### src/rtl/risc_pkg.sv
// Shared definitions for the output trace path.
//   DATA_W             width of the processor `out` bus
//   CNT_W              width of the cycle-delta timestamp
//   trace_st_e         trace FSM state encoding
//   ENT_*              bit offsets of the fields in a trace entry {delta, value}
package risc_pkg;
  localparam int DATA_W = 32;
  localparam int CNT_W  = 16;

  typedef enum logic [1:0] {
    IDLE    = 2'd0,
    ARMED   = 2'd1,
    TRACING = 2'd2
  } trace_st_e;

  localparam int ENT_VAL_LSB = 0;
  localparam int ENT_DLT_LSB = DATA_W;
  localparam int ENT_W       = CNT_W + DATA_W;
endpackage

### src/rtl/out_trace_buffer_if.sv
// Valid/ready drain port carrying trace entries to the host monitor.
//   m_valid  head entry available (master drives)
//   m_ready  host accepts head entry (slave drives)
//   m_data   {delta, value} of head entry (master drives)
interface out_trace_buffer_if
  import risc_pkg::*;
#(
  parameter int W = risc_pkg::ENT_W
);
  logic         m_valid;
  logic         m_ready;
  logic [W-1:0] m_data;

  modport master (output m_valid, output m_data, input m_ready);
  modport slave  (input m_valid, input m_data, output m_ready);
endinterface

### src/rtl/trace_fifo.sv
// First-word-fall-through FIFO for trace entries.
//   clk, reset  clock; async active-low reset
//   flush       synchronous clear; wins over a same-cycle push/pop
//   push, din   write request and data; accepted when not full, or when full
//               and a pop happens on the same edge
//   pop         read request; ignored when empty
//   dout        head entry, zero when empty
//   full, empty, level   occupancy status, level is the true count 0..DEPTH
module trace_fifo
  import risc_pkg::*;
#(
  parameter int WIDTH = risc_pkg::ENT_W,
  parameter int DEPTH = 16
) (
  input  logic                   clk,
  input  logic                   reset,
  input  logic                   flush,
  input  logic                   push,
  input  logic [WIDTH-1:0]       din,
  output logic                   full,
  input  logic                   pop,
  output logic [WIDTH-1:0]       dout,
  output logic                   empty,
  output logic [$clog2(DEPTH):0] level
);
  localparam int AW = $clog2(DEPTH);

  logic [WIDTH-1:0] mem [DEPTH];
  logic [AW-1:0]    wptr, rptr;
  logic [AW:0]      cnt;
  logic             do_push, do_pop;

  assign empty   = (cnt == '0);
  assign full    = (cnt == (AW+1)'(DEPTH));
  assign level   = cnt;
  assign do_pop  = pop && !empty;
  // When full, the slot being popped is the one written, so a same-edge
  // push/pop keeps the count at DEPTH.
  assign do_push = push && (!full || do_pop);

  always_ff @(posedge clk or negedge reset) begin
    if (!reset) begin
      wptr <= '0;
      rptr <= '0;
      cnt  <= '0;
    end else if (flush) begin
      wptr <= '0;
      rptr <= '0;
      cnt  <= '0;
    end else begin
      if (do_push) wptr <= wptr + 1'b1;
      if (do_pop)  rptr <= rptr + 1'b1;
      case ({do_push, do_pop})
        2'b10:   cnt <= cnt + 1'b1;
        2'b01:   cnt <= cnt - 1'b1;
        default: cnt <= cnt;
      endcase
    end
  end

  // Storage needs no reset: dout is masked while empty.
  always_ff @(posedge clk) begin
    if (do_push && !flush) mem[wptr] <= din;
  end

  assign dout = empty ? '0 : mem[rptr];
endmodule

### src/rtl/out_trace_buffer.sv
// Records every change of the processor `out` bus as a {delta_cycles, value}
// entry and drains the entries to a host monitor over a valid/ready port.
//   clk, reset  clock; async active-low reset
//   en          trace enable
//   flush       one-cycle FIFO clear (FSM, prev and drop_cnt keep their state)
//   out_in      processor `out` bus, sampled every cycle
//   m           drain port (m_valid / m_ready / m_data)
//   level       FIFO occupancy
//   drop_cnt    captures lost to a full FIFO, saturating
module out_trace_buffer
  import risc_pkg::*;
#(
  parameter int DATA_W = risc_pkg::DATA_W,
  parameter int CNT_W  = risc_pkg::CNT_W,
  parameter int DEPTH  = 16,
  parameter int DROP_W = 8
) (
  input  logic                   clk,
  input  logic                   reset,
  input  logic                   en,
  input  logic                   flush,
  input  logic [DATA_W-1:0]      out_in,
  out_trace_buffer_if.master     m,
  output logic [$clog2(DEPTH):0] level,
  output logic [DROP_W-1:0]      drop_cnt
);
  trace_st_e          st, st_nxt;
  logic               cap;
  logic [DATA_W-1:0]  prev;
  logic [CNT_W-1:0]   delta;
  logic [CNT_W-1:0]   dlt_ent;
  logic               full, empty, pop_req;

  always_ff @(posedge clk or negedge reset) begin
    if (!reset) st <= IDLE;
    else        st <= st_nxt;
  end

  always_comb begin
    st_nxt = st;
    cap    = 1'b0;
    case (st)
      IDLE:    if (en) st_nxt = ARMED;
      ARMED: begin
        if (en) begin
          cap    = 1'b1;
          st_nxt = TRACING;
        end else begin
          st_nxt = IDLE;
        end
      end
      TRACING: begin
        if (!en) st_nxt = IDLE;
        else     cap = (out_in != prev);
      end
      default: st_nxt = IDLE;
    endcase
  end

  // The first capture after arming anchors the trace with a zero delta.
  assign dlt_ent = (st == ARMED) ? '0 : delta;
  assign pop_req = m.m_valid && m.m_ready;

  always_ff @(posedge clk or negedge reset) begin
    if (!reset) begin
      prev     <= '0;
      delta    <= '0;
      drop_cnt <= '0;
    end else begin
      if (cap) prev <= out_in;

      if (cap)                          delta <= CNT_W'(1);
      else if (st != TRACING || !en)    delta <= '0;
      else if (delta != {CNT_W{1'b1}})  delta <= delta + 1'b1;

      if (cap && full && !pop_req && drop_cnt != {DROP_W{1'b1}})
        drop_cnt <= drop_cnt + 1'b1;
    end
  end

  trace_fifo #(.WIDTH(CNT_W + DATA_W), .DEPTH(DEPTH)) u_fifo (
    .clk   (clk),
    .reset (reset),
    .flush (flush),
    .push  (cap),
    .din   ({dlt_ent, out_in}),
    .full  (full),
    .pop   (m.m_ready),
    .dout  (m.m_data),
    .empty (empty),
    .level (level)
  );

  assign m.m_valid = !empty;
endmodule

### src/flat_wrapper.sv
// flat-port wrapper written by rule: the top's interface ports become plain ports
module out_trace_buffer_flat import risc_pkg::*;
#(
  parameter int DATA_W = risc_pkg::DATA_W,
  parameter int CNT_W  = risc_pkg::CNT_W,
  parameter int DEPTH  = 16,
  parameter int DROP_W = 8
)
  (clk, reset, en, flush, out_in, level, drop_cnt, m_m_valid, m_m_data, m_m_ready);
  out_trace_buffer_if m_i ();
  input  logic clk;
  input  logic reset;
  input  logic en;
  input  logic flush;
  input  logic [DATA_W-1:0] out_in;
  output logic [$clog2(DEPTH):0] level;
  output logic [DROP_W-1:0] drop_cnt;
  output wire logic [$bits(m_i.m_valid)-1:0] m_m_valid;
  output wire logic [$bits(m_i.m_data)-1:0] m_m_data;
  input wire logic [$bits(m_i.m_ready)-1:0] m_m_ready;
  assign m_m_valid = m_i.m_valid;
  assign m_m_data = m_i.m_data;
  assign m_i.m_ready = m_m_ready;
  out_trace_buffer #(.DATA_W(DATA_W), .CNT_W(CNT_W), .DEPTH(DEPTH), .DROP_W(DROP_W)) u_core (.clk(clk), .reset(reset), .en(en), .flush(flush), .out_in(out_in), .m(m_i), .level(level), .drop_cnt(drop_cnt));
endmodule
### config.mk
export PLATFORM = ihp-sg13g2
export DESIGN_NAME = out_trace_buffer_flat
export DESIGN_NICKNAME = d
export VERILOG_FILES = /design/src/rtl/risc_pkg.sv /design/src/rtl/out_trace_buffer_if.sv /design/src/rtl/trace_fifo.sv /design/src/rtl/out_trace_buffer.sv /design/src/flat_wrapper.sv
export SDC_FILE = /design/constraint.sdc
export NUM_CORES = 1
export LEC_CHECK = 0
export BUFFER_PORTS_ARGS = -buffer_cell sg13g2_buf_4
export CORE_MARGIN = 17
export CORE_UTILIZATION = 45
export CTS_BUF_LIST = sg13g2_buf_4 sg13g2_buf_8
export DETAILED_ROUTE_END_ITERATION = 8
export MAX_ROUTING_LAYER = Metal4
export SYNTH_ARGS = -nofsm -noshare
export SYNTH_HDL_FRONTEND = slang
export SYNTH_SLANG_ARGS = --single-unit
### constraint.sdc
create_clock -name clk -period 2.7 [get_ports clk]
set_clock_uncertainty 0.2 [all_clocks]
set_input_delay 0.27 -clock clk [delete_from_list [all_inputs] [get_ports clk]]
set_output_delay 0.27 -clock clk [all_outputs]
set_load 0.05 [all_outputs]
### ihp-sg13g2_excerpts/config.mk
# Excerpt of ihp-sg13g2/config.mk
# A value set with ?= is a default, which the design's own settings replace.
export DONT_USE_CELLS += \
sg13g2_lgcp_1 \
sg13g2_sighold \
sg13g2_slgcp_1 \
sg13g2_dfrbp_2
export CORE_MARGIN ?= 17.5
export PLACE_DENSITY ?= 0.65
export MIN_ROUTING_LAYER    ?= Metal2
export MAX_ROUTING_LAYER    ?= Metal5
### ihp-sg13g2_excerpts/tech.lef
# Excerpt of ihp-sg13g2/lef/sg13g2_tech.lef
LAYER Metal1
  TYPE ROUTING ;
  DIRECTION HORIZONTAL ;
  PITCH 0.42 ;
  WIDTH 0.16 ;
END Metal1
LAYER Metal2
  TYPE ROUTING ;
  DIRECTION VERTICAL ;
  PITCH 0.48 ;
  WIDTH 0.20 ;
END Metal2
LAYER Metal3
  TYPE ROUTING ;
  DIRECTION HORIZONTAL ;
  PITCH 0.42 ;
  WIDTH 0.20 ;
END Metal3
LAYER Metal4
  TYPE ROUTING ;
  DIRECTION VERTICAL ;
  PITCH 0.48 ;
  WIDTH 0.20 ;
END Metal4
LAYER Metal5
  TYPE ROUTING ;
  DIRECTION HORIZONTAL ;
  PITCH 0.42 ;
  WIDTH 0.20 ;
END Metal5
# Excerpt of ihp-sg13g2/lef/sg13g2_stdcell.lef
SITE CoreSite
  CLASS CORE ;
  SIZE 0.48 BY 3.78 ;
END CoreSite
### ihp-sg13g2_excerpts/setRC.tcl
# Excerpt of ihp-sg13g2/setRC.tcl
# kohm/um and pF/um, for estimates until the routed wires are extracted.
set_layer_rc -layer Metal2 -resistance 2.53519E-03 -capacitance 1.69121E-04
set_layer_rc -layer Metal3 -resistance 1.54329E-03 -capacitance 1.82832E-04
set_layer_rc -layer Metal4 -resistance 6.31424E-04 -capacitance 1.66454E-04
set_layer_rc -layer Metal5 -resistance 6.84051E-04 -capacitance 8.57431E-05
set_wire_rc -signal -resistance 2.07259E-03 -capacitance 1.73072E-04
set_wire_rc -clock -resistance 2.48603E-03 -capacitance 1.44812E-04
### ihp-sg13g2_excerpts/cells.lib
/* An excerpt, not the whole library; the values are those that the flow read. Cells: for some kinds
   of gate, the type with the most instances after synthesis (run 1). Some cells of the worst setup
   path after layout (run 1) are included. Some of that path's arcs have their delay table, with
   only the index points near the path's slews and loads. Where several tables fit an arc's edges,
   the slowest sets its delay; tables that set no delay on this path are left out. Everything else
   is left out. */
/* ihp-sg13g2/lib/sg13g2_stdcell_typ_1p20V_25C.lib */
library (sg13g2_stdcell_typ_1p20V_25C) {
  delay_model : table_lookup;
  capacitive_load_unit (1,pf);
  leakage_power_unit : "1pW";
  time_unit : "1ns";
  voltage_unit : "1V";
  nom_temperature : 25;
  nom_voltage : 1.2;
  operating_conditions (sg13g2_stdcell_typ_1p20V_25C) {
    process : 1;
    temperature : 25;
    voltage : 1.2;
  }
  lu_table_template (TIMING_DELAY_7x7ds1) {
    variable_1 : input_net_transition;
    variable_2 : total_output_net_capacitance;
  }
  cell (sg13g2_a21oi_2) {
    area : 14.5152;
    pin (Y) {
      direction : "output";
      function : "!((A1*A2)+B1)";
      timing () {
        related_pin : "A2";
        timing_sense : negative_unate;
        timing_type : combinational;
        cell_fall (TIMING_DELAY_7x7ds1) {
          index_1 ("0.174, 0.3294, 0.6408");
          index_2 ("0.001, 0.0468");
          values ( \
            "0.0866366, 0.20758", \
            "0.11129, 0.26087", \
            "0.144108, 0.344108" \
          );
        }
      }
    }
    pin (A1) {
      direction : "input";
      capacitance : 0.00581304;
    }
    pin (A2) {
      direction : "input";
      capacitance : 0.00608028;
    }
    pin (B1) {
      direction : "input";
      capacitance : 0.00564011;
    }
  }
  cell (sg13g2_buf_1) {
    area : 7.2576;
    cell_leakage_power : 110.317;
    pin (X) {
      direction : "output";
      function : "A";
    }
    pin (A) {
      direction : "input";
      capacitance : 0.00226339;
    }
  }
  cell (sg13g2_buf_4) {
    area : 14.5152;
    pin (X) {
      direction : "output";
      function : "A";
      timing () {
        related_pin : "A";
        timing_sense : positive_unate;
        timing_type : combinational;
        cell_rise (TIMING_DELAY_7x7ds1) {
          index_1 ("0.0186, 0.0966");
          index_2 ("0.001, 0.0936");
          values ( \
            "0.0708627, 0.146472", \
            "0.112562, 0.189354" \
          );
        }
      }
    }
    pin (A) {
      direction : "input";
      capacitance : 0.00370215;
    }
  }
  cell (sg13g2_dfrbpq_1) {
    area : 48.9888;
    cell_leakage_power : 510.516;
    pin (Q) {
      direction : "output";
      function : "IQ";
    }
    pin (CLK) {
      direction : "input";
      capacitance : 0.00276968;
    }
    pin (D) {
      direction : "input";
      capacitance : 0.00141962;
    }
    pin (RESET_B) {
      direction : "input";
      capacitance : 0.00508666;
    }
    ff (IQ,IQN) {
      clear : "RESET_B'";
      clocked_on : "CLK";
      next_state : "D";
    }
  }
  cell (sg13g2_mux2_1) {
    area : 18.144;
    cell_leakage_power : 246.339;
    pin (X) {
      direction : "output";
      function : "(!S*A0)+(S*A1)";
      timing () {
        related_pin : "S";
        timing_sense : negative_unate;
        timing_type : combinational;
        when : "(A0 * !A1)";
        cell_rise (TIMING_DELAY_7x7ds1) {
          index_1 ("0.0966, 0.174");
          index_2 ("0.001, 0.0234");
          values ( \
            "0.148863, 0.218209", \
            "0.169573, 0.238893" \
          );
        }
      }
    }
    pin (A0) {
      direction : "input";
      capacitance : 0.00278055;
    }
    pin (A1) {
      direction : "input";
      capacitance : 0.00288461;
    }
    pin (S) {
      direction : "input";
      capacitance : 0.00505031;
    }
  }
  cell (sg13g2_nand4_1) {
    area : 10.8864;
    pin (Y) {
      direction : "output";
      function : "!(A*B*C*D)";
      timing () {
        related_pin : "D";
        timing_sense : negative_unate;
        timing_type : combinational;
        cell_fall (TIMING_DELAY_7x7ds1) {
          index_1 ("0.0966, 0.174, 0.3294");
          index_2 ("0.001, 0.0234");
          values ( \
            "0.108794, 0.289985", \
            "0.1265, 0.313436", \
            "0.15249, 0.354015" \
          );
        }
      }
    }
    pin (A) {
      direction : "input";
      capacitance : 0.00287103;
    }
    pin (B) {
      direction : "input";
      capacitance : 0.00301034;
    }
    pin (C) {
      direction : "input";
      capacitance : 0.00302907;
    }
    pin (D) {
      direction : "input";
      capacitance : 0.00299934;
    }
  }
  cell (sg13g2_nor4_2) {
    area : 21.7728;
    pin (Y) {
      direction : "output";
      function : "!(A+B+C+D)";
      timing () {
        related_pin : "B";
        timing_sense : negative_unate;
        timing_type : combinational;
        cell_rise (TIMING_DELAY_7x7ds1) {
          index_1 ("0.0966, 0.174");
          index_2 ("0.001, 0.0468");
          values ( \
            "0.131772, 0.407908", \
            "0.148284, 0.429142" \
          );
        }
        cell_fall (TIMING_DELAY_7x7ds1) {
          index_1 ("0.0186, 0.0966");
          index_2 ("0.001, 0.0468");
          values ( \
            "0.028477, 0.0832335", \
            "0.0602531, 0.130685" \
          );
        }
      }
    }
    pin (A) {
      direction : "input";
      capacitance : 0.00575888;
    }
    pin (B) {
      direction : "input";
      capacitance : 0.00571716;
    }
    pin (C) {
      direction : "input";
      capacitance : 0.00567206;
    }
    pin (D) {
      direction : "input";
      capacitance : 0.00553397;
    }
  }
  cell (sg13g2_xnor2_1) {
    area : 14.5152;
    pin (Y) {
      direction : "output";
      function : "!(A^B)";
      timing () {
        related_pin : "A";
        timing_sense : non_unate;
        timing_type : combinational;
        cell_rise (TIMING_DELAY_7x7ds1) {
          index_1 ("0.0186, 0.0966");
          index_2 ("0.001, 0.0234");
          values ( \
            "0.0543961, 0.186415", \
            "0.0819378, 0.218583" \
          );
        }
      }
    }
    pin (A) {
      direction : "input";
      capacitance : 0.00562179;
    }
    pin (B) {
      direction : "input";
      capacitance : 0.00508831;
    }
  }
}
======== Yosys cells after proc, flatten, opt, wreduce, memory -nomap -nowiden ========
Memory sizes are Yosys's and may differ from the RTL's.
Cells that the tools add are included.
storage, ports and cells
  register bits ........................... 71
  latch bits .............................. 0
  RAM bits ................................ 768
  memory bits (read-only) ................. 0
  input bits .............................. 37
  output and inout bits ................... 62
  logic and storage cells ................. 65
  memories ................................ 1
memory list
  name               words  width  rd ports  clocked after memory_dff  write ports  line              source
  u_core.u_fifo.mem  16     48     1         0                         1            trace_fifo.sv:28  logic [WIDTH-1:0] mem [DEPTH];
operators by class
  add/subtract/negate cells ............... 6
  multiply operators ...................... 0
  div/mod/pow operators ................... 0
  magnitude comparators ................... 0
  equality and inequality tests ........... 11
  shifts and indexed selects .............. 0
  muxes and demuxes ....................... 20
  bitwise gates (word level) .............. 0
  reduce and logical (&&, ||, !) cells .... 20
operators by type and width
  kind                   count
  $mux 16                4
  $mux 48                1
  $ne 32x32->1           1
  $add 16x1->16 const B  1
  $mux 4                 4
  $ne 16x16->1 const B   1
  $pmux 5 s2             1
  $add 4x1->4 const B    2
  $add 8x1->8 const B    1
  $ne 8x8->1 const B     1
  $logic_and 1x1->1      6
  $mux 2                 3
  $ne 2x2->1 const B     3
  $pmux 2 s3             1
  $reduce_bool 3->1      2
  $add 5x1->5 const B    1
  $eq 5x5->1 const B     1
  $logic_not 1->1        5
  $logic_not 5->1        1
  $mux 5                 1
  $sub 5x1->5 const B    1
  $eq 2x1->1 const B     2
  $eq 2x2->1 const B     2
  $mux 1                 4
  5 further kinds        7

======== Logic depth before layout (Yosys ltp) ========
Gate-level depths: netlist (run 1).
  word-level depth ........................ 8
  gate-level depth with buffers ........... 13
  depth with buffers taken out ............ 7

======== Cells and area by module ========
Synthesis (run 1) repeated with hierarchy kept, for this count alone.
second synthesis, totals
  cells, all modules ...................... 2943
  area total of the unflattened synthesis .. 75132.4 um2
by module, submodules not included
  module            instances  cells each  area an instance (um2)  sequential area each (um2)
  trace_fifo        1          2384        67259.7                 38260.3
  out_trace_buffer  1          559         7872.7                  2841.4

======== Worst setup path after synthesis (run 1) ========
No wires, ideal clock.
  path type ............................... flip-flop to output port
  start ................................... register u_core.u_fifo.rptr[0]
  end ..................................... output m_m_data[0]
  arrival time ............................ 1.609 ns
  required time ........................... 2.230 ns
  path slack .............................. 0.621 ns
  cell stages (with the launch flop) ...... 7
  buffers on the path ..................... 3
  cells stage by stage .................... dfrbpq_1 -> buf_2 -> buf_2 -> buf_1 -> mux4_1 -> a21oi_1 -> a221oi_1
between the ends
  word-level cells in the longest chain between the ends .. 2
RTL lines
  what                    line                source
  start, declared         trace_fifo.sv:29    logic [AW-1:0] wptr, rptr;
  start signal, assigned  trace_fifo.sv:52    if (do_pop) rptr <= rptr + 1'b1;
  $mem_v2 16x48           --
  $mux 48                 trace_fifo.sv:66    assign dout = empty ? '0 : mem[rptr];
  end, declared           flat_wrapper.sv:19  output wire logic [$bits(m_i.m_data)-1:0] m_m_data;
No other way between the ends.

======== Final worst setup path (run 1) ========
  start ................................... input out_in[19]
  end ..................................... memory u_core.u_fifo.mem[11][23] (netlist name)
between the ends
  word-level cells in the longest chain between the ends .. 7
RTL lines
  what                          line                    source
  start, declared               flat_wrapper.sv:15      input logic [DATA_W-1:0] out_in;
  $ne 32x32->1                  out_trace_buffer.sv:54  else cap = (out_in != prev);
  $mux 1                        out_trace_buffer.sv:53  if (!en) st_nxt = IDLE;
  $pmux 1 s2                    out_trace_buffer.sv:42  case (st)
  $logic_and 1x1->1             trace_fifo.sv:39        assign do_push = push && (!full || do_pop);
  $logic_and 1x1->1             trace_fifo.sv:63        if (do_push && !flush) mem[wptr] <= din;
  $mux 1                        trace_fifo.sv:63
  $mux 1 (implied by the code)  trace_fifo.sv:63
  end, declared                 trace_fifo.sv:28
No other way between the ends.

======== The excerpt's cells in the synthesized netlist (run 1) ========
instances and area
  cell type                      count  area of all instances (um2)
  dfrbpq_1                       839    41101.6
  mux2_1                         818    14841.8
  buf_1                          143    1037.8
  buf_4                          57     827.4
  xnor2_1                        46     667.7
  nand4_1                        18     196.0
  nor4_2                         3      65.3
  a21oi_2                        1      14.5
  types not in the excerpt (26)  572    12943.9
  all cells                      2497   71696.0

======== Slew, load and delay along the final worst setup path (run 1) ========
With extracted wires. A load is pins plus wire; the timer also models wire resistance, so a delay can differ from the table's value at that load.
start of the path
  path type ............................... input port to flip-flop
  arrival at the input port ............... 0.2700 ns
arc by arc
  cell type      pins     edges         input wire delay (ns)  input transition (ns)  output load (pF)  cell delay (ns)
  dlygate4sd3_1  A to X   rise to rise  0.0000                 0.0001                 0.0143            0.3815
  buf_4          A to X   rise to rise  0.0004                 0.0766                 0.0470            0.1392
  xnor2_1        A to Y   rise to rise  0.0018                 0.0628                 0.0198            0.1826
  nand4_1        D to Y   rise to fall  0.0006                 0.1902                 0.0114            0.2170
  nor4_2         B to Y   fall to rise  0.0002                 0.1619                 0.0172            0.2446
  a21oi_2        A2 to Y  rise to fall  0.0004                 0.2117                 0.0193            0.1436
  nor2_2         B to Y   fall to rise  0.0004                 0.1069                 0.0140            0.1018
  buf_2          A to X   rise to rise  0.0001                 0.0856                 0.0435            0.1537
  buf_1          A to X   rise to rise  0.0003                 0.0977                 0.0218            0.1446
  nor4_2         B to Y   rise to fall  0.0002                 0.0965                 0.0192            0.0881
  buf_2          A to X   fall to fall  0.0002                 0.0719                 0.0664            0.1685
  buf_2          A to X   fall to fall  0.0022                 0.1101                 0.0792            0.1985
  mux2_1         S to X   fall to rise  0.0051                 0.1301                 0.0052            0.1707
end of the path
  arrival time ............................ 2.6163 ns
  required time ........................... 2.7868 ns
  path slack .............................. 0.1706 ns

==> impl_metrics.py, run 1 <==
metrics = {
    "sta": {
        "fin_crit_ps": 2530,
        "slew_violations": 0,
        "worst_slack_ps": 171,
        "tns_ps": 0,
        "max_freq_ghz": 0.395,
        "finalSetupViolCount": 0,
        "slew_headroom_pct": 77.2,
        "hold_viol": 0,
        "worst_slew_pin_slew_ps": 572,
        "holdWs_ps": 73.2,
        "layout_worst_path_cycle_share_pct": 93.7,
        "fanout_violations": 1,
        "rsz0062_at_grt": "no",
    },
    "clock_network": {
        "clock_latency_ps": 420,
        "cts_tree": "done",
        "cts_sinks": 839,
        "clock-root-buffer": "buf_8",
        "h-tree-depth": 4,
        "numCtsBuffers": 122,
        "path_clk_slew_ps": 30,
        "clockBufferDepth": 3,
    },
    "grt": {
        "grt_max_degree": 17,
        "grt_pass1_vias": 25200,
        "antenna_found_initial": 0,
        "grtUsageTotal_pct": 13.2,
        "overflow": 0,
        "grt_pass1_wl_um": 207000,
    },
    "worst_setup_path": {
        "cp-startpoint": "out_in[19]",
        "timing.rr.end": "u_core.u_fifo.mem[11][23]",
        "cpPeakStageDelay_ps": 380,
        "crit_top_cell": "buf_2",
        "crit_family": "buffers and inverters",
        "worst_r2r_path_depth": 12,
        "path_buf_inv": 6,
        "cp-endpoint": "u_core.u_fifo.mem[11][23]",
        "worst-endpoint-arrival_ps": 2620,
        "reg2reg_from": "u_core.prev[16]",
        "r2r_setup_slack_ps": 190,
        "crit_chain": "dlygate4sd3_1 -> buf_4 -> xnor2_1 -> nand4_1 -> nor4_2 -> a21oi_2 -> nor2_2 -> buf_2 -> buf_1 -> nor4_2 -> buf_2 -> buf_2 -> mux2_1",
        "path_max_fanout": 8,
        "end_kind": "flip-flop",
        "cp-start-kind": "input pin",
        "critical_path_depth": 13,
        "crit_required_ps": 2790,
        "critPathKind": "in2reg",
        "slowest_stage": "dlygate4sd3_1",
    },
    "synth": {
        "ys_types": 34,
        "yosys_register_bits": 839,
        "yosys-top-cells-area": "dfrbpq_1, mux2_1, mux4_1",
        "synth_area_um2": 71700,
        "yosys.area.top_type": "dfrbpq_1",
        "ys.flop_type": "dfrbpq_1",
        "avgSynthCellArea_um2": 28.7,
        "synthCells": 2497,
        "seq_area_frac_synth_pct": 57.3,
        "synth_top_area_share_pct": 57.3,
        "ys_warn_count": 1,
    },
    "power": {
        "peakVddDrop_v": 0.00870,
        "p_per_area_nw_per_um2": 375,
        "leakagePower_uw": 5.25,
    },
    "layout": {
        "nFillCells": 8161,
        "final_cell_area_um2": 82300,
        "layout_commonest_cell": "dfrbpq_1",
        "nets": 3664,
        "drive_above_1_share_pct": 11.0,
        "final_cell_mix": "dfrbpq_1, mux2_1, tiehi",
        "area_growth_syn_to_layout_pct": 14.8,
        "antenna_cells": 0,
    },
    "job": {
        "max_cap_viol_count": 0,
    },
    "placed_design": {
        "io_buffers": 98,
        "place_congestion": 0.581,
        "place_area_um2": 78600,
        "dp_slack_ps": -185,
        "dpl.hpwl_um": 105000,
    },
    "die": {
        "start_util_pct": 45.3,
        "dieHeight_um": 433,
        "core_area_um2": 158000,
        "ioPinCount": 99,
        "fp-row-count": 105,
        "fp.dieW_um": 433,
        "die_area_um2": 188000,
        "tap_cells": 0,
    },
    "routing": {
        "viasPerCell": 6.19,
        "finalWirelength_um": 140000,
        "first_pass_iters": 5,
        "drt_iter0_drc": 952,
        "final_antenna_net_count": 0,
        "avgRoutedWirePerCell_um": 38.6,
        "vias": 22500,
        "drc_errors": 0,
    },
    "run_status": {
        "violations": "fanout limit",
        "status": "finished, violations left",
    },
    "hold_path": {
        "hold_class": "reg2reg",
    },
}
==> kinds of logic (layout without fill, tap and decap cells) <==
kind of cell | Yosys count | after routing | share of synthesized area, %
simple gates | 198 | 198 | 2.66
flops | 839 | 839 | 57.3
buf+inv | 308 | 677 | 5.27
xor+xnor | 54 | 54 | 1.09
compound gates | 49 | 49 | 0.716
other cells | 1 | 768 | 0.0101
mux | 1048 | 1048 | 32.9
==> worst min-delay path by stage <==
stage	from	endpoint	slack, ps	depth (start not counted)
after global placement	u_core.st[0]	u_core.st[0]	60	1
after CTS	u_core.st[1]	u_core.st[0]	70	1
after floorplan	u_core.st[0]	u_core.st[0]	50	1
after detailed placement	u_core.st[1]	u_core.st[0]	60	1
final	u_core.st[1]	u_core.st[0]	70	1
after global routing	u_core.st[1]	u_core.st[0]	80	1
==> state kept, by name, indices dropped and copies added (netlist names) <==
register             cells
u_core.u_fifo.mem      768
u_core.drop_cnt          8
u_core.delta            16
u_core.st                2
u_core.u_fifo.level      5
u_core.prev             32
u_core.u_fifo.wptr       4
u_core.u_fifo.rptr       4
==> per-stage QoR <==
step / util (%) / std cells / total power (µW)
after floorplan: - / 3264 / 22700
after global placement: 49.7 / 3465 / 24300
after detailed placement: 49.7 / 3465 / 24400
after CTS: 52.0 / 3631 / 30900
after global routing: 52.1 / 3633 / 31700
final: 52.1 / 3633 / 30800
==> Yosys cell counts, types with 11 or more instances <==
cell type    n
nor2b_1     17
a221oi_1    11
nand4_1     18
dfrbpq_1   839
mux2_1     818
nor2_1      25
a21oi_1     28
buf_4       57
and2_1      61
nand2_1     15
xnor2_1     46
buf_8       64
buf_1      143
mux4_1     230
buf_2       34
==> metal layers <==
| metal | share of wire, % | wire (µm) | up-vias | GRT usage [%] |
|---|---|---|---|---|
| Metal1 | - | - | 11600 | - |
| Metal2 | 56 | 77900 | 10700 | 23.8 |
| Metal3 | 43 | 60800 | 225 | 15.2 |
| Metal4 | 1.1 | 1560 | 0 | 0.133 |
| Metal5 | 0 | 0 | - | - |
==> power by group <==
part | switching (µW) | internal [µW]
clock network | 3110 | 3510
logic | 2630 | 3310
registers | 364 | 17900
total | 6100 | 24700
==> repair_timing <==
item	in CTS	in global routing
setup endpoints to repair	16	139
pin swaps	0	5
setup buffers	0	2
hold buffers	36	0
resized for setup	3	12
hold endpoints to repair	191	0
==> final cells by class <==
| class | count | area, µm² | area share, % |
|---|---|---|---|
| inverter | 9 | 49.0 | 0.0595 |
| multi-input combinational | 1349 | 26900 | 32.6 |
| clock inverter | 1 | 5.44 | 0.00661 |
| tie | 768 | 5570 | 6.77 |
| timing repair buffer | 538 | 5680 | 6.90 |
| clock buffer | 129 | 3040 | 3.70 |
| sequential | 839 | 41100 | 49.9 |
No activity file was read; power rests on OpenSTA's default activity.
==> run 2, diff against run 1 <==
Settings changed: ABC_AREA from default to 1.
==> impl_metrics.py, run 2 <==
metrics = {
    "grt": {
        "grt_max_degree": 17,
        "globalRoute.busiestLayer": "Metal2",
        "grtUsageTotal_pct": 14.6,
        "grt_pass1_vias": 31500,
        "overflow": 0,
        "grt_pass1_wl_um": 230000,
        "use_metal3_pct": 18.1,
        "antenna_found_initial": 0,
        "metal4_usage_pct": 0.224,
        "metal2_usage_pct": 24.8,
    },
    "die": {
        "fp.dieW_um": 429,
        "tap_cells": 0,
        "ioPinCount": 99,
        "fp-row-count": 104,
        "dieHeight_um": 429,
        "die_area_um2": 184000,
        "core_area_um2": 155000,
        "start_util_pct": 45.3,
    },
    "job": {
        "max_cap_viol_count": 0,
    },
    "layout": {
        "layout_commonest_cell": "dfrbpq_1",
        "final_cell_area_um2": 83800,
        "reg.largest.list": "u_core.u_fifo.mem: 768 flops, u_core.prev: 32 flops, u_core.delta: 16 flops",
        "antenna_cells": 0,
        "regMostFlops": "u_core.u_fifo.mem",
        "final_cell_mix": "dfrbpq_1, tiehi, nand2_1",
        "post-route-util_pct": 54.0,
        "layout.cells.non_filler": 5320,
        "area_growth_syn_to_layout_pct": 19.2,
        "drive_above_1_share_pct": 9.68,
        "nets": 5350,
        "nFillCells": 8501,
        "largest_register_ffs": 768,
    },
    "worst_setup_path": {
        "end_kind": "flip-flop",
        "critPathKind": "in2reg",
        "cp-start-kind": "input pin",
        "crit_required_ps": 2770,
        "path_max_fanout": 8,
        "worst_r2r_path_depth": 15,
        "worst-endpoint-arrival_ps": 2570,
    },
    "clock_network": {
        "numCtsBuffers": 123,
        "clockBufferDepth": 3,
        "clock-root-buffer": "buf_8",
        "h-tree-depth": 4,
        "path_clk_slew_ps": 30,
        "cts_setup_buffers": 0,
        "cts_tree": "done",
        "cts_sinks": 839,
        "clock_latency_ps": 410,
    },
    "placed_design": {
        "dpl.hpwl_um": 115000,
        "io_buffers": 98,
        "place_area_um2": 80100,
        "dp_cells": 5155,
        "place_congestion": 0.606,
    },
    "synth": {
        "synth-compound-area-share_pct": 17.0,
        "synth_xor_area_share_pct": 1.07,
        "synth_simple_gate_area_share_pct": 12.2,
        "seq_area_frac_synth_pct": 58.4,
        "synthMuxAreaShare_pct": 4.59,
        "yosys_register_bits": 839,
        "synthCells": 4039,
        "synth_most_common_cell": "dfrbpq_1",
        "yosys.area.top_type": "dfrbpq_1",
        "synth_area_um2": 70300,
        "ys_types": 29,
        "synth_comb_area_leader": "compound AO/OA/AOI/OAI gates",
        "yosys-top-cells-area": "dfrbpq_1, o21ai_1, nand2_1",
        "ys.flop_type": "dfrbpq_1",
        "ys_top_cells_by_count": "dfrbpq_1, nand2_1, o21ai_1",
        "synth_top_area_share_pct": 58.4,
        "avgSynthCellArea_um2": 17.4,
        "ys_warn_count": 1,
    },
    "sta": {
        "layout_worst_path_cycle_share_pct": 92.7,
        "fin_crit_ps": 2500,
        "hold_viol": 0,
        "holdWs_ps": 45.7,
        "fanout_violations": 1,
        "finalSetupViolCount": 0,
        "worst_slew_pin_slew_ps": 413,
        "max_freq_ghz": 0.399,
        "slew_headroom_pct": 83.5,
        "slew_violations": 0,
    },
    "hold_path": {
        "hold_class": "in2reg",
        "whs_path_depth": 3,
    },
    "routing": {
        "vias": 31000,
        "drc_errors": 0,
        "viasPerCell": 5.83,
        "first_pass_iters": 5,
        "avgRoutedWirePerCell_um": 28.7,
        "drt_iter0_drc": 1625,
        "final_antenna_net_count": 0,
        "finalWirelength_um": 153000,
    },
    "power": {
        "peakVddDrop_v": 0.0185,
        "finalPower_uw": 29700,
        "leakagePower_uw": 4.91,
        "p_per_area_nw_per_um2": 354,
    },
    "run_status": {
        "status": "finished, violations left",
        "violations": "fanout limit",
    },
}
run 2: changes by cell type in the layout (fill, tap and decap cells not counted), sizes merged, moves of 12 or more:
cell | before | now
nand3 | 9 | 167
a21oi | 29 | 377
a22oi | 0 | 143
and2 | 61 | 21
nor4 | 13 | 1
mux4 | 230 | 0
nor2 | 26 | 141
nor3 | 10 | 32
o21ai | 8 | 716
nand2 | 15 | 733
mux2 | 818 | 178
nand4 | 18 | 0
inv | 10 | 228
buf | 631 | 846
run 2: worst max-delay path, stage by stage:
cell	delay (ps)
dlygate4sd3_1	350
buf_4	90
xnor2_1	90
nand2_1	70
nor2_1	90
nand2_1	140
nor2_1	160
nand3_1	140
nand2_2	100
buf_1	180
buf_1	170
buf_1	150
buf_1	130
buf_1	150
buf_1	180
nand2_1	80
o21ai_1	50
run 2: area by class of cell:
| cell class | count | area [µm²] | share of cell area [%] |
|---|---|---|---|
| Tie cell | 768 | 5570 | 6.65 |
| Sequential cell | 839 | 41100 | 49.0 |
| Clock buffer | 129 | 3040 | 3.63 |
| Timing Repair Buffer | 750 | 8220 | 9.81 |
| Inverter | 225 | 1240 | 1.48 |
| Multi-Input combinational cell | 2606 | 24600 | 29.4 |
| Clock inverter | 3 | 30.8 | 0.0368 |
run 2: metrics by stage:
step / worst slack, ps / TNS [ps]
after floorplan: 753 / 0
after global placement: 213 / 0
after detailed placement: 178 / 0
after CTS: 5.77 / 0
after global routing: -10.5 / -11.2
final: 197 / 0
run 2: path summary, 6_finish.rpt:
path / startpoint / endpoint / slack (ps)
max: out_in[7] / u_core.prev[7] / 200
min: out_in[30] / u_core.u_fifo.mem[2][30] / 50
max reg2reg: u_core.prev[7] / u_core.prev[7] / 290
min reg2reg: u_core.st[0] / u_core.st[0] / 60
max in group asynchronous: reset / u_core.u_fifo.wptr[0] / 1320
min in group asynchronous: reset / u_core.prev[28] / 280
run 2: kinds of logic after synthesis:
| logic type | count (synthesis) |
|---|---|
| simple gates | 1108 |
| mux | 178 |
| flops | 839 |
| compound gates | 1268 |
| other cells | 1 |
| buf+inv | 593 |
| xor+xnor | 52 |
run 2: power breakdown:
part | total (µW) | switching [µW] | internal [µW]
clock network | 6650 | 3130 | 3520
registers | 18200 | 330 | 17900
logic | 4780 | 3180 | 1590
total | 29700 | 6640 | 23000
run 2: repair_timing:
| action | in CTS | in global routing |
|---|---|---|
| setup endpoints to repair | 16 | 41 |
| hold buffers | 33 | 0 |
| resized for setup | 15 | 35 |
| pin swaps | 1 | 3 |
| endpoints found under the hold margin | 103 | 0 |
run 2: metal layers:
layer | wire (µm) | share of wire (%)
Metal2 | 77500 | 51
Metal3 | 71000 | 46
Metal4 | 4360 | 2.8
Metal5 | 0 | 0
==> run 3, diff against run 2 <==
--- a/constraint.sdc
+++ b/constraint.sdc
@@ -4,2 +4,2 @@
 set_output_delay 0.27 -clock clk [all_outputs]
-set_load 0.05 [all_outputs]
+set_load 0.01 [all_outputs]
==> impl_metrics.py, run 3 (same netlist as run 2, synthesis figures left out) <==
metrics = {
    "worst_setup_path": {
        "r2r_setup_slack_ps": 280,
        "timing.rr.end": "u_core.prev[8]",
        "end_kind": "flip-flop",
        "cp-start-kind": "input pin",
        "worst-endpoint-arrival_ps": 2610,
        "crit_required_ps": 2770,
        "worst_r2r_path_depth": 14,
        "path_max_fanout": 8,
        "reg2reg_from": "u_core.prev[9]",
        "critPathKind": "in2reg",
    },
    "layout": {
        "reg.largest.list": "u_core.u_fifo.mem: 768 flops, u_core.prev: 32 flops, u_core.delta: 16 flops",
        "nets": 5325,
        "area_growth_syn_to_layout_pct": 18.6,
        "final_cell_area_um2": 83400,
        "antenna_cells": 0,
        "nFillCells": 8549,
        "layout.cells.non_filler": 5296,
        "drive_above_1_share_pct": 9.72,
        "layout_commonest_cell": "dfrbpq_1",
        "final_cell_mix": "dfrbpq_1, tiehi, nand2_1",
        "largest_register_ffs": 768,
        "regMostFlops": "u_core.u_fifo.mem",
    },
    "power": {
        "peakVddDrop_v": 0.0113,
        "p_sw_uw": 5950,
        "leakagePower_uw": 4.92,
        "seq_power_share_pct": 63.0,
        "power.share.switching_pct": 20.6,
        "p_comb_share_pct": 14.1,
        "power.internal_uw": 23000,
        "clock_power_share_pct": 22.9,
        "p_per_area_nw_per_um2": 347,
    },
    "hold_path": {
        "hp-start": "out_in[31]",
        "hold_class": "in2reg",
        "holdPathEnd": "u_core.prev[31]",
        "whs_path_depth": 3,
    },
    "clock_network": {
        "numCtsBuffers": 123,
        "clock-root-buffer": "buf_8",
        "path_clk_slew_ps": 30,
        "clock_latency_ps": 410,
        "clockBufferDepth": 3,
        "cts_sinks": 839,
        "h-tree-depth": 4,
        "cts_tree": "done",
        "cts_setup_buffers": 0,
    },
    "placed_design": {
        "place_congestion": 0.612,
        "dp_cells": 5128,
        "dpl.hpwl_um": 115000,
        "io_buffers": 98,
        "place_area_um2": 79600,
    },
    "die": {
        "dieHeight_um": 429,
        "fp-row-count": 104,
        "tap_cells": 0,
        "die_area_um2": 184000,
        "ioPinCount": 99,
        "fp.dieW_um": 429,
        "core_area_um2": 155000,
        "start_util_pct": 45.3,
    },
    "run_status": {
        "violations": "fanout limit",
        "status": "finished, violations left",
    },
    "sta": {
        "layout_worst_path_cycle_share_pct": 94.0,
        "rsz0062_at_grt": "no",
        "fin_crit_ps": 2540,
        "slew_violations": 0,
        "worst_slew_pin_slew_ps": 621,
        "hold_viol": 0,
        "max_freq_ghz": 0.394,
        "fanout_violations": 1,
        "finalSetupViolCount": 0,
        "slew_headroom_pct": 75.2,
    },
    "routing": {
        "drc_errors": 0,
        "first_pass_iters": 5,
        "wl_metal3_um": 70500,
        "wl_metal2_um": 77100,
        "vias": 30900,
        "wl_metal4_um": 4650,
        "finalWirelength_um": 152000,
        "avgRoutedWirePerCell_um": 28.7,
        "drt_iter0_drc": 1734,
        "highest_layer": "Metal4",
        "viasPerCell": 5.84,
        "final_antenna_net_count": 0,
    },
    "grt": {
        "overflow": 0,
        "grt_pass1_vias": 31500,
        "grt_max_degree": 17,
        "antenna_found_initial": 0,
        "grtUsageTotal_pct": 14.5,
        "grt_pass1_wl_um": 228000,
    },
    "job": {
        "max_cap_viol_count": 0,
    },
}
## run 3: cell count changes in the layout (fill, tap and decap cells not counted), sizes merged
cell,before,now
buf,846,819
dlygate4sd3,33,35
inv,228,229
## run 3: cell type report
type                       count  area (µm²)  share of cell area, %
inverter                     225        1240                   1.49
clock inverter                 4        34.5                 0.0413
timing repair buffer         725        7830                   9.39
sequential                   839       41100                   49.3
tie                          768        5570                   6.68
multi-input combinational   2606       24600                   29.5
clock buffer                 129        3040                   3.65
## run 3: worst max-delay path by stage
stage	start	to	slack, ps	depth (start not counted)
4_1_cts	u_core.u_fifo.rptr[1]	m_m_data[40]	0.8	12
3_3_place_gp	out_in[8]	u_core.prev[6]	-60	15
6_report	out_in[8]	u_core.prev[8]	160	16
2_1_floorplan	u_core.delta[0]	u_core.delta[10]	990	17
3_5_place_dp	out_in[8]	u_core.prev[8]	-50	15
5_1_grt	u_core.u_fifo.rptr[0]	m_m_data[9]	2	11
## run 3: power groups by stage
stage	logic (µW)	clock network (µW)	registers, µW
floorplan	2150	0	18300
global placement	3970	0	18400
detailed placement	4010	0	18400
CTS	4070	6660	18200
global route	4530	7120	18300
finish	4080	6630	18200
## run 3: metal layers
metal	up-vias	global-route usage, %
Metal2	14200	24.6
Metal5	-	-
Metal4	0	0.192
Metal3	667	18.0
Metal1	16100	-
## run 3: stage by stage
step           utilization, %  power (µW)  TNS [ps]  setup slack, ps  hold WS (ps)
2_1_floorplan               -       20500         0              989          33.0
3_3_place_gp             51.3       22400      -248            -64.6          52.5
3_5_place_dp             51.3       22400      -164            -45.7          51.7
4_1_cts                  53.6       29000         0            0.828          18.7
5_1_grt                  53.7       29900         0             1.68          36.8
6_report                 53.7       29000         0              162          46.6
## run 3: critical path, stage by stage
cell	delay, ps
dlygate4sd3_1	350
buf_4	90
xnor2_1	90
nand2_1	110
nor2_1	110
nand2_1	90
nor2_2	190
nand3_1	140
nand2_2	100
buf_1	240
buf_1	220
buf_1	150
buf_1	150
buf_1	180
nand2_1	80
o21ai_1	50
## run 3: repair_timing
item / 4_1_cts / 5_1_grt
hold buffers: 35 / 0
endpoints found under the setup margin: 18 / 48
gates resized for setup: 20 / 39
pin swaps: 0 / 5
endpoints found under the hold margin: 99 / 0
